===== src/rtl/ex_stage_pkg.sv =====
// Shared types for the execute stage: ALU op encodings, FSM states and default widths.
package ex_pkg;

  localparam int DEF_DATA_W = 16;
  localparam int DEF_REG_W  = 4;

  typedef enum logic [1:0] {
    EX_ADD = 2'b00,
    EX_SUB = 2'b01,
    EX_ORI = 2'b10,
    EX_MUL = 2'b11
  } ex_op_e;

  typedef enum logic {
    S_IDLE = 1'b0,
    S_MUL  = 1'b1
  } ex_state_e;

endpackage


===== src/rtl/ex_stage_if.sv =====
// ID/EX -> EX/MEM bundle seen by the execute stage; master is the pipeline side, slave is ex_stage.
interface ex_stage_if import ex_pkg::*; #(
  parameter int DATA_W = DEF_DATA_W,
  parameter int REG_W  = DEF_REG_W
) ();

  logic              in_valid;
  logic [DATA_W-1:0] in_op1;
  logic [DATA_W-1:0] in_op2;
  logic [DATA_W-1:0] in_zext_imd;
  logic [DATA_W-1:0] in_sext_imd;
  logic [REG_W-1:0]  in_src_reg;
  logic [REG_W-1:0]  in_dst_reg;
  logic              in_wb;
  logic              in_mem;
  logic [1:0]        in_ex;
  logic              flush;
  logic              stall;
  logic              out_valid;
  logic [DATA_W-1:0] out_result;
  logic [DATA_W-1:0] out_result_hi;
  logic [DATA_W-1:0] out_store_data;
  logic [REG_W-1:0]  out_src_reg;
  logic [REG_W-1:0]  out_dst_reg;
  logic              out_wb;
  logic              out_mem;

  modport master (
    output in_valid, in_op1, in_op2, in_zext_imd, in_sext_imd, in_src_reg, in_dst_reg,
           in_wb, in_mem, in_ex, flush,
    input  stall, out_valid, out_result, out_result_hi, out_store_data, out_src_reg,
           out_dst_reg, out_wb, out_mem
  );

  modport slave (
    input  in_valid, in_op1, in_op2, in_zext_imd, in_sext_imd, in_src_reg, in_dst_reg,
           in_wb, in_mem, in_ex, flush,
    output stall, out_valid, out_result, out_result_hi, out_store_data, out_src_reg,
           out_dst_reg, out_wb, out_mem
  );

endinterface


===== src/rtl/ex_stage_mul_iter.sv =====
// Iterative shift-add multiplier: one partial product per cycle, DATA_W cycles per product.
module mul_iter import ex_pkg::*; #(
  parameter int DATA_W = DEF_DATA_W
) (
  input  logic                clk,
  input  logic                rst,
  input  logic                start_i,
  input  logic                kill_i,
  input  logic [DATA_W-1:0]   a_i,
  input  logic [DATA_W-1:0]   b_i,
  output logic                busy_o,
  output logic                done_o,
  output logic [2*DATA_W-1:0] product_o
);

  localparam int CNT_W = (DATA_W > 1) ? $clog2(DATA_W) : 1;

  logic                busy_q;
  logic [CNT_W-1:0]    cnt_q;
  logic [2*DATA_W-1:0] mcand_q;
  logic [DATA_W-1:0]   mplier_q;
  logic [2*DATA_W-1:0] acc_q;
  logic [2*DATA_W-1:0] accSum;

  // The final step's sum is exposed combinationally so the caller can register it on the same edge.
  always_comb begin
    accSum = acc_q + (mplier_q[0] ? mcand_q : '0);
  end

  assign busy_o    = busy_q;
  assign done_o    = busy_q && (cnt_q == CNT_W'(DATA_W - 1));
  assign product_o = accSum;

  always_ff @(posedge clk) begin
    if (rst) begin
      busy_q   <= 1'b0;
      cnt_q    <= '0;
      mcand_q  <= '0;
      mplier_q <= '0;
      acc_q    <= '0;
    end else if (kill_i) begin
      busy_q <= 1'b0;
      cnt_q  <= '0;
      acc_q  <= '0;
    end else if (start_i) begin
      busy_q   <= 1'b1;
      cnt_q    <= '0;
      mcand_q  <= {{DATA_W{1'b0}}, a_i};
      mplier_q <= b_i;
      acc_q    <= '0;
    end else if (busy_q) begin
      acc_q    <= accSum;
      mcand_q  <= mcand_q << 1;
      mplier_q <= mplier_q >> 1;
      cnt_q    <= done_o ? '0 : cnt_q + 1'b1;
      busy_q   <= !done_o;
    end
  end

endmodule


===== src/rtl/ex_stage.sv =====
// Execute stage: single-cycle add/sub/ori/address generation, iterative multiply with upstream stall.
module ex_stage import ex_pkg::*; #(
  parameter int DATA_W = DEF_DATA_W,
  parameter int REG_W  = DEF_REG_W
) (
  input  logic       clk,
  input  logic       rst,
  ex_stage_if.slave  bus
);

  ex_state_e state_q, state_d;

  logic              outValid_q, outValid_d;
  logic [DATA_W-1:0] outResult_q, outResult_d;
  logic [DATA_W-1:0] outResultHi_q, outResultHi_d;
  logic [DATA_W-1:0] outStore_q, outStore_d;
  logic [REG_W-1:0]  outSrc_q, outSrc_d;
  logic [REG_W-1:0]  outDst_q, outDst_d;
  logic              outWb_q, outWb_d;
  logic              outMem_q, outMem_d;

  logic [DATA_W-1:0] pendStore_q, pendStore_d;
  logic [REG_W-1:0]  pendSrc_q, pendSrc_d;
  logic [REG_W-1:0]  pendDst_q, pendDst_d;
  logic              pendWb_q, pendWb_d;
  logic              pendMem_q, pendMem_d;

  logic                mulStart;
  logic                mulBusy;
  logic                mulDone;
  logic [2*DATA_W-1:0] mulProduct;
  logic                accept;
  ex_op_e              op;

  mul_iter #(.DATA_W(DATA_W)) u_mul (
    .clk       (clk),
    .rst       (rst),
    .start_i   (mulStart),
    .kill_i    (bus.flush),
    .a_i       (bus.in_op1),
    .b_i       (bus.in_op2),
    .busy_o    (mulBusy),
    .done_o    (mulDone),
    .product_o (mulProduct)
  );

  assign op     = ex_op_e'(bus.in_ex);
  assign accept = (state_q == S_IDLE) && bus.in_valid && !bus.flush;

  // Outputs hold by default; out_valid pulses only on an accept or a multiply completion.
  always_comb begin
    state_d       = state_q;
    outValid_d    = 1'b0;
    outResult_d   = outResult_q;
    outResultHi_d = outResultHi_q;
    outStore_d    = outStore_q;
    outSrc_d      = outSrc_q;
    outDst_d      = outDst_q;
    outWb_d       = outWb_q;
    outMem_d      = outMem_q;
    pendStore_d   = pendStore_q;
    pendSrc_d     = pendSrc_q;
    pendDst_d     = pendDst_q;
    pendWb_d      = pendWb_q;
    pendMem_d     = pendMem_q;
    mulStart      = 1'b0;

    case (state_q)
      S_IDLE: begin
        if (accept) begin
          if (!bus.in_mem && op == EX_MUL) begin
            mulStart    = 1'b1;
            state_d     = S_MUL;
            pendStore_d = bus.in_op2;
            pendSrc_d   = bus.in_src_reg;
            pendDst_d   = bus.in_dst_reg;
            pendWb_d    = bus.in_wb;
            pendMem_d   = bus.in_mem;
          end else begin
            outValid_d    = 1'b1;
            outResultHi_d = '0;
            outStore_d    = bus.in_op2;
            outSrc_d      = bus.in_src_reg;
            outDst_d      = bus.in_dst_reg;
            outWb_d       = bus.in_wb;
            outMem_d      = bus.in_mem;
            if (bus.in_mem) begin
              outResult_d = bus.in_op1 + bus.in_sext_imd;
            end else begin
              case (op)
                EX_ADD:  outResult_d = bus.in_op1 + bus.in_op2;
                EX_SUB:  outResult_d = bus.in_op1 - bus.in_op2;
                EX_ORI:  outResult_d = bus.in_op1 | bus.in_zext_imd;
                default: outResult_d = '0;
              endcase
            end
          end
        end
      end
      S_MUL: begin
        // Falling out of MUL without a done is a recovery path only; normal exits are flush or done.
        if (bus.flush) begin
          state_d = S_IDLE;
        end else if (mulDone) begin
          state_d       = S_IDLE;
          outValid_d    = 1'b1;
          outResult_d   = mulProduct[DATA_W-1:0];
          outResultHi_d = mulProduct[2*DATA_W-1:DATA_W];
          outStore_d    = pendStore_q;
          outSrc_d      = pendSrc_q;
          outDst_d      = pendDst_q;
          outWb_d       = pendWb_q;
          outMem_d      = pendMem_q;
        end else if (!mulBusy) begin
          state_d = S_IDLE;
        end
      end
      default: state_d = S_IDLE;
    endcase
  end

  always_ff @(posedge clk) begin
    if (rst) begin
      state_q       <= S_IDLE;
      outValid_q    <= 1'b0;
      outResult_q   <= '0;
      outResultHi_q <= '0;
      outStore_q    <= '0;
      outSrc_q      <= '0;
      outDst_q      <= '0;
      outWb_q       <= 1'b0;
      outMem_q      <= 1'b0;
      pendStore_q   <= '0;
      pendSrc_q     <= '0;
      pendDst_q     <= '0;
      pendWb_q      <= 1'b0;
      pendMem_q     <= 1'b0;
    end else begin
      state_q       <= state_d;
      outValid_q    <= outValid_d;
      outResult_q   <= outResult_d;
      outResultHi_q <= outResultHi_d;
      outStore_q    <= outStore_d;
      outSrc_q      <= outSrc_d;
      outDst_q      <= outDst_d;
      outWb_q       <= outWb_d;
      outMem_q      <= outMem_d;
      pendStore_q   <= pendStore_d;
      pendSrc_q     <= pendSrc_d;
      pendDst_q     <= pendDst_d;
      pendWb_q      <= pendWb_d;
      pendMem_q     <= pendMem_d;
    end
  end

  assign bus.stall          = (state_q == S_MUL);
  assign bus.out_valid      = outValid_q;
  assign bus.out_result     = outResult_q;
  assign bus.out_result_hi  = outResultHi_q;
  assign bus.out_store_data = outStore_q;
  assign bus.out_src_reg    = outSrc_q;
  assign bus.out_dst_reg    = outDst_q;
  assign bus.out_wb         = outWb_q;
  assign bus.out_mem        = outMem_q;

endmodule

===== src/flat_wrapper.sv =====
// flat-port wrapper written by rule: the top's interface ports become plain ports
module ex_stage_flat import ex_pkg::*;
#(
  parameter int DATA_W = DEF_DATA_W,
  parameter int REG_W  = DEF_REG_W
)
  (clk, rst, bus_in_valid, bus_in_op1, bus_in_op2, bus_in_zext_imd, bus_in_sext_imd, bus_in_src_reg, bus_in_dst_reg, bus_in_wb, bus_in_mem, bus_in_ex, bus_flush, bus_stall, bus_out_valid, bus_out_result, bus_out_result_hi, bus_out_store_data, bus_out_src_reg, bus_out_dst_reg, bus_out_wb, bus_out_mem);
  ex_stage_if #(.DATA_W(DATA_W), .REG_W(REG_W)) bus_i ();
  input  logic clk;
  input  logic rst;
  input wire logic [$bits(bus_i.in_valid)-1:0] bus_in_valid;
  input wire logic [$bits(bus_i.in_op1)-1:0] bus_in_op1;
  input wire logic [$bits(bus_i.in_op2)-1:0] bus_in_op2;
  input wire logic [$bits(bus_i.in_zext_imd)-1:0] bus_in_zext_imd;
  input wire logic [$bits(bus_i.in_sext_imd)-1:0] bus_in_sext_imd;
  input wire logic [$bits(bus_i.in_src_reg)-1:0] bus_in_src_reg;
  input wire logic [$bits(bus_i.in_dst_reg)-1:0] bus_in_dst_reg;
  input wire logic [$bits(bus_i.in_wb)-1:0] bus_in_wb;
  input wire logic [$bits(bus_i.in_mem)-1:0] bus_in_mem;
  input wire logic [$bits(bus_i.in_ex)-1:0] bus_in_ex;
  input wire logic [$bits(bus_i.flush)-1:0] bus_flush;
  output wire logic [$bits(bus_i.stall)-1:0] bus_stall;
  output wire logic [$bits(bus_i.out_valid)-1:0] bus_out_valid;
  output wire logic [$bits(bus_i.out_result)-1:0] bus_out_result;
  output wire logic [$bits(bus_i.out_result_hi)-1:0] bus_out_result_hi;
  output wire logic [$bits(bus_i.out_store_data)-1:0] bus_out_store_data;
  output wire logic [$bits(bus_i.out_src_reg)-1:0] bus_out_src_reg;
  output wire logic [$bits(bus_i.out_dst_reg)-1:0] bus_out_dst_reg;
  output wire logic [$bits(bus_i.out_wb)-1:0] bus_out_wb;
  output wire logic [$bits(bus_i.out_mem)-1:0] bus_out_mem;
  assign bus_i.in_valid = bus_in_valid;
  assign bus_i.in_op1 = bus_in_op1;
  assign bus_i.in_op2 = bus_in_op2;
  assign bus_i.in_zext_imd = bus_in_zext_imd;
  assign bus_i.in_sext_imd = bus_in_sext_imd;
  assign bus_i.in_src_reg = bus_in_src_reg;
  assign bus_i.in_dst_reg = bus_in_dst_reg;
  assign bus_i.in_wb = bus_in_wb;
  assign bus_i.in_mem = bus_in_mem;
  assign bus_i.in_ex = bus_in_ex;
  assign bus_i.flush = bus_flush;
  assign bus_stall = bus_i.stall;
  assign bus_out_valid = bus_i.out_valid;
  assign bus_out_result = bus_i.out_result;
  assign bus_out_result_hi = bus_i.out_result_hi;
  assign bus_out_store_data = bus_i.out_store_data;
  assign bus_out_src_reg = bus_i.out_src_reg;
  assign bus_out_dst_reg = bus_i.out_dst_reg;
  assign bus_out_wb = bus_i.out_wb;
  assign bus_out_mem = bus_i.out_mem;
  ex_stage #(.DATA_W(DATA_W), .REG_W(REG_W)) u_core (.clk(clk), .rst(rst), .bus(bus_i));
endmodule

===== config.mk =====
export PLATFORM = ihp-sg13g2
export DESIGN_NAME = ex_stage_flat
export DESIGN_NICKNAME = d
export VERILOG_FILES = /design/src/rtl/ex_stage_pkg.sv /design/src/rtl/ex_stage_if.sv /design/src/rtl/ex_stage_mul_iter.sv /design/src/rtl/ex_stage.sv /design/src/flat_wrapper.sv
export SDC_FILE = /design/constraint.sdc
export NUM_CORES = 1
export LEC_CHECK = 0
export BUFFER_PORTS_ARGS = -buffer_cell sg13g2_buf_2
export CAP_MARGIN = 10
export CORE_MARGIN = 20
export CORE_UTILIZATION = 35
export CTS_CLUSTER_SIZE = 8
export DETAILED_ROUTE_END_ITERATION = 7
export PLACE_DENSITY = 0.6
export SLEW_MARGIN = 20
export SYNTH_ARGS = -nofsm -noshare
export SYNTH_HDL_FRONTEND = slang
export SYNTH_SLANG_ARGS = --single-unit

===== constraint.sdc =====
create_clock -name clk -period 3.5 [get_ports clk]
set_clock_uncertainty 0.2 [all_clocks]
set_input_delay 0.525 -clock clk [delete_from_list [all_inputs] [get_ports clk]]
set_output_delay 0.525 -clock clk [all_outputs]
set_load 0.02 [all_outputs]

Word-level counts from Yosys, hierarchy flattened
Index checks and enable logic that the tools add are counted.
{ "classes": {"eq_ne": 8, "addsub": 5, "muxes": 57, "reduce_logical": 14, "n_bitwise": 3} }
{ "op_table": {"columns": ["operator", "count"], "rows": [
  ["two-way mux 16 bit", 15],
  ["two-way mux 32 bit", 3],
  ["case mux 16 bit (2 select lines)", 3],
  ["case mux 16 bit (3 select lines)", 1],
  ["two-way mux 4 bit", 9],
  ["adder 16 bit", 2],
  ["adder 32 bit", 1],
  ["two-way mux 1 bit", 20],
  ["OR 16 bit", 1],
  ["case mux 4 bit (2 select lines)", 2],
  ["subtractor 16 bit", 1],
  ["case mux 1 bit (2 select lines)", 4],
  ["!= test 2 bit, second input constant", 3],
  ["adder 4 x 1 -> 4 bit, second input constant", 1],
  ["equality test 2 bit, second input constant", 2],
  ["equality test 4 bit, second input constant", 1],
  ["logical AND 1 bit", 4],
  ["AND reduction 4 bit", 1],
  ["zero test 1 bit", 3],
  ["AND reduction 3 bit", 1],
  ["OR reduction 3 bit", 1],
  ["equality test 2 x 1 -> 1 bit, second input constant", 1],
  ["zero test 2 bit", 1],
  ["!= test 2 x 1 -> 1 bit, second input constant", 1],
  ["other kinds (4)", 5]
]} }
{ "totals": {"wordCells": 106, "ff_bits": 171} }

Logic depth before layout (Yosys ltp)
{ "depth": {"depth_word": 7, "mapped_depth": 21, "mapped_depth_nobuf": 14} }

Cells and area by module
From an unflattened synthesis, not the netlist that was laid out.
{ "unflattened": {"cells_unflattened": 1922, "area_unflattened_um2": 25064.6} }
{ "by_module_without_submodules": {"columns": ["module", "cells_each", "seq_area_each_um2", "n_inst", "area_each_um2"], "rows": [
  ["mul_iter", 988, 4164.0, 1, 12788.8],
  ["ex_stage", 934, 4213.0, 1, 12275.7]
]} }

Worst setup path before layout
No wires, ideal clock.
{ "synth_path": {"path_type": "input port to flip-flop", "startpoint": "input bus_in_op2[0]", "endpoint": "register u_core.outResult_q[15] (netlist: u_core.bus.out_result[15])", "cell_stages": 18, "t_required_ps": 3173, "arrival_ps": 2693, "slack_ps": 479, "n_path_buf": 4, "path_cell_list": "buf_8 or4_1 buf_4 or4_1 or3_1 buf_8 and4_1 nor3_2 nor3_1 and3_1 nor4_2 a221oi_1 buf_4 or3_1 a221oi_1 xnor2_1 a221oi_1 a21oi_2"} }
{ "synth_between": {"elab_chain_len": 6, "word_cells_on_any_way": 7, "cone_classes": "add/sub: 2; mux: 5"} }
{ "synth_lines": {"columns": ["element", "line", "rtl"], "rows": [
  ["start: declaration", "flat_wrapper.sv:13", "input wire logic [$bits(bus_i.in_op2)-1:0] bus_in_op2;"],
  ["subtractor 16 bit / adder 16 bit (equally long branches)", "ex_stage.sv:92, ex_stage.sv:91", null],
  ["case mux 16 bit (3 select lines) (*)", "ex_stage.sv:90", "case (op)"],
  ["two-way mux 16 bit (*)", "ex_stage.sv:87", "if (bus.in_mem) begin"],
  ["two-way mux 16 bit (*)", "ex_stage.sv:71", "if (!bus.in_mem && op == EX_MUL) begin"],
  ["two-way mux 16 bit (*)", "ex_stage.sv:70", "if (accept) begin"],
  ["case mux 16 bit (2 select lines) (*)", "ex_stage.sv:68", "case (state_q)"],
  ["end signal: assignment", "ex_stage.sv:141", "outResult_q <= outResult_d;"],
  ["end: declaration", "ex_stage.sv:14", "logic [DATA_W-1:0] outResult_q, outResult_d;"]
]} }
Mark *: on every way between the ends. The rest lies on a longest branch, timed or not. The select of a mux whose other input is x is not followed.
A chain may end at the register's enable or synchronous reset.

Worst setup path after layout
{ "layout_path": {"startpoint": "register u_core.u_mul.mplier_q[0]", "endpoint": "register u_core.u_mul.acc_q[31]"} }
{ "layout_between": {"elab_chain_len": 2} }
{ "layout_lines": {"columns": ["element", "line", "rtl"], "rows": [
  ["start: declaration", "ex_stage_mul_iter.sv:21", "logic [DATA_W-1:0] mplier_q;"],
  ["start signal: assignment", "ex_stage_mul_iter.sv:49", "mplier_q <= b_i;"],
  ["start signal: assignment", "ex_stage_mul_iter.sv:54", "mplier_q <= mplier_q >> 1;"],
  ["two-way mux 32 bit", "ex_stage_mul_iter.sv:27", "accSum = acc_q + (mplier_q[0] ? mcand_q : '0);"],
  ["adder 32 bit", "ex_stage_mul_iter.sv:27", null],
  ["end signal: assignment", "ex_stage_mul_iter.sv:52", "acc_q <= accSum;"],
  ["end: declaration", "ex_stage_mul_iter.sv:22", "logic [2*DATA_W-1:0] acc_q;"]
]} }
Every way passes these cells.

==> metrics <==
Clock Tree Root=buf_8; Inst Count DP=2072; cells taking the most area after synthesis=dfrbpq_1, nor2_1, nand2_1, a21oi_1, xnor2_1; Final Hold Fails=0; post-synth top area share=0.346; Setup crit end=u_core.u_mul.acc_q[31]; most frequent cells in the layout=nor2_1, nand2_1, a21oi_1; buffer and inverter count on the worst path=4; Antenna diodes=0; GR Overflow Total=0; crit path cell chain=buf_1 > buf_1 > buf_1 > o21ai_1 > nand3_1 > nand3_1 > and4_1 > nor3_1 > nor2_1 > nor3_2 > nand4_1 > buf_4 > a221oi_1 > nor3_2 > a21o_1 > xor2_1 > a21oi_2 > nand2b_1; f_max=0.317 GHz; Metal4 wire length=2430 um; Initial Util=0.359; Crit path top cell by count=buf_1; crit path max fanout=8; DP HPWL=about 47000 um; CP endpoint kind=flip-flop; Top delay family on crit path=simple AND/OR/NAND/NOR gates; Routability Congestion=~0.52; Remaining DRCs=0; initial antenna violation count=0; Detailed Route WL=58000 um; max_cap viols=0; post-synth top area cell=dfrbpq_1; outcome=finished, violations left; area delta synth->final=12.7%; detailed-routing wirelength on Metal2=29600 um; RSZ-0062 raised after global routing=no; leakage power=2610 nW; pin count of the biggest net entering global routing=17; Slew headroom=0.795; max-fanout violation count=1; post-synth cell types=37; Die ar.=0.0919 sq mm; setup bufs post-CTS=0; FF-to-FF path depth=18; commonest non-fill, non-tap cell in the layout=nor2_1; chip width=303 um; final setup vio count=0; design area=0.0273 sq mm; Clock Sinks=171; Post-synth top flop=dfrbpq_1; # fillers=4357; wire length per cell=about 27 um; vias in the first global route=12814; Reg2Reg Setup Slack=350 ps; worst skew pair latency=380 ps; Synth Register Bits=171; path type of the worst min-delay path=flip-flop to flip-flop; GRT Util Overall=0.0816; Reg area=0.00838 sq mm; largest stage delay on the critical path=~260 ps; post-CTS sizing=0; DRT antenna net count=0; first-pass GRT wire length=around 89000 um; pwr dens=roughly 190 mW/mm^2; Slew @ Worst Pin=515 ps; CTS H-tree lvls=5; layout cell share with drive strength beyond 1=0.103; vias post-DR=12885; CTS Buf Count=between 40 and 50; WP data required=between 3000 and 4000 ps; DR iter-0 viols=between 700 and 800; Tmin final=3150 ps; NumNets Final=2204; Avg Cell Area, Syn=13.2 sq um; Placed Area=0.0257 sq mm; largest registers=u_core.u_mul.acc_q x32, u_core.u_mul.mcand_q x32; non-filler cells, final=2133; cts hold-fix bufs=0; clk buf depth=3; Final Max Slew Viols=0; Die Y=303 um; io pins=140; post-synthesis sequential area ratio=0.346; Metal3 Wirelength=26000 um; r2r startpoint=u_core.u_mul.mplier_q[0]; DRT Pass-1 Iters=5; post-synthesis cell area=0.0242 sq mm; Reg-to-Reg End=u_core.u_mul.acc_q[31]; Startpoint Class=flip-flop; Crit-path slowest cell=dfrbpq_1; number of cell rows=approximately 70; CTS tree=built; Setup crit start=u_core.u_mul.mplier_q[0]; critical path type=flip-flop to flip-flop; fin util=0.405; Gate Count Post-Synth=1833; crit path DAT=3210 ps; Tcrit/Tclk final=0.901; worst vdd ir=approximately 10 mV; synth warn=1; Buffers on Ports=around 140; Vias/cell=6.04; failing checks=fanout limit; setup_tns=0 ps; Crit. path cell count=18; multi-input logic area=0.0134 sq mm; clock slew seen by the registers of the worst setup and hold paths=30 ps; core area=0.0675 sq mm; Well Taps=0
==> synthesized netlist by cell type, types with 7 or more instances <==
cell	number
nor2_1	237
nand2_1	229
a21oi_1	183
dfrbpq_1	171
buf_1	165
xnor2_1	103
o21ai_1	92
nor3_1	72
nand3_1	70
a221oi_1	56
xor2_1	48
nor2b_1	45
inv_1	42
a22oi_1	41
buf_2	35
and2_1	32
buf_4	29
or2_1	26
a21o_1	24
nand2b_1	23
nand4_1	21
and3_1	15
nor4_1	10
buf_8	9
mux2_1	7
nor3_2	7
or3_1	7
==> report_power, final <==
part	internal [mW]	switching [mW]
Clock	1.37	0.691
Combinational	0.185	0.315
Sequential	2.69	0.0127
Total	4.24	1.02
==> through the flow <==
stage / hold WS (ps) / setup slack [ps] / total power [mW]
6_report: 83.7 / 345 / 5.26
5_1_grt: 82.1 / 61.3 / 5.45
4_1_cts: 54.2 / 185 / 5.30
3_5_place_dp: 72.1 / 215 / 3.23
3_3_place_gp: 69.2 / 312 / 3.22
2_1_floorplan: 59.6 / 479 / 3.07
==> cells by family (layout without fill, tap and decap cells) <==
group,count (synthesis),after routing,share of synthesized area
DFF,171,171,0.346
AOI/OAI and AO/OA,403,403,0.172
other,1,171,0.000299
xor gates and xnor gates,151,151,0.0904
and+or+nand+nor,818,818,0.285
muxes,7,7,0.00524
buffers and inverters,282,412,0.102
==> worst min path at each step <==
| stage | startpoint | end | slack (ps) | cells past startpoint |
|---|---|---|---|---|
| after global routing | bus_in_src_reg[1] | u_core.pendSrc_q[1] | 80 | 3 |
| after global placement | u_core.pendMem_q | u_core.pendMem_q | 70 | 1 |
| after detailed placement | u_core.pendMem_q | u_core.pendMem_q | 70 | 1 |
| after floorplan | u_core.pendMem_q | u_core.pendMem_q | 60 | 1 |
| after CTS | bus_flush | u_core.u_mul.busy_o | 50 | 2 |
| final | u_core.pendMem_q | u_core.pendMem_q | 80 | 1 |
==> per-layer routing <==
metal	vias up	share of wire	GRT usage
Metal1	6687	-	-
Metal3	358	0.45	0.131
Metal5	-	0	0
Metal2	5840	0.51	0.199
Metal4	0	0.042	0.00263
==> cell type report <==
class                   count  area share
multi-input cells        1379       0.490
flip-flops and latches    171       0.307
repair buffers            310      0.0922
clock buffers              49      0.0551
tie cells                 171      0.0454
inverters                  42     0.00837
clock inverters            11     0.00219
Note: power is estimated with default switching activity, not from simulation.
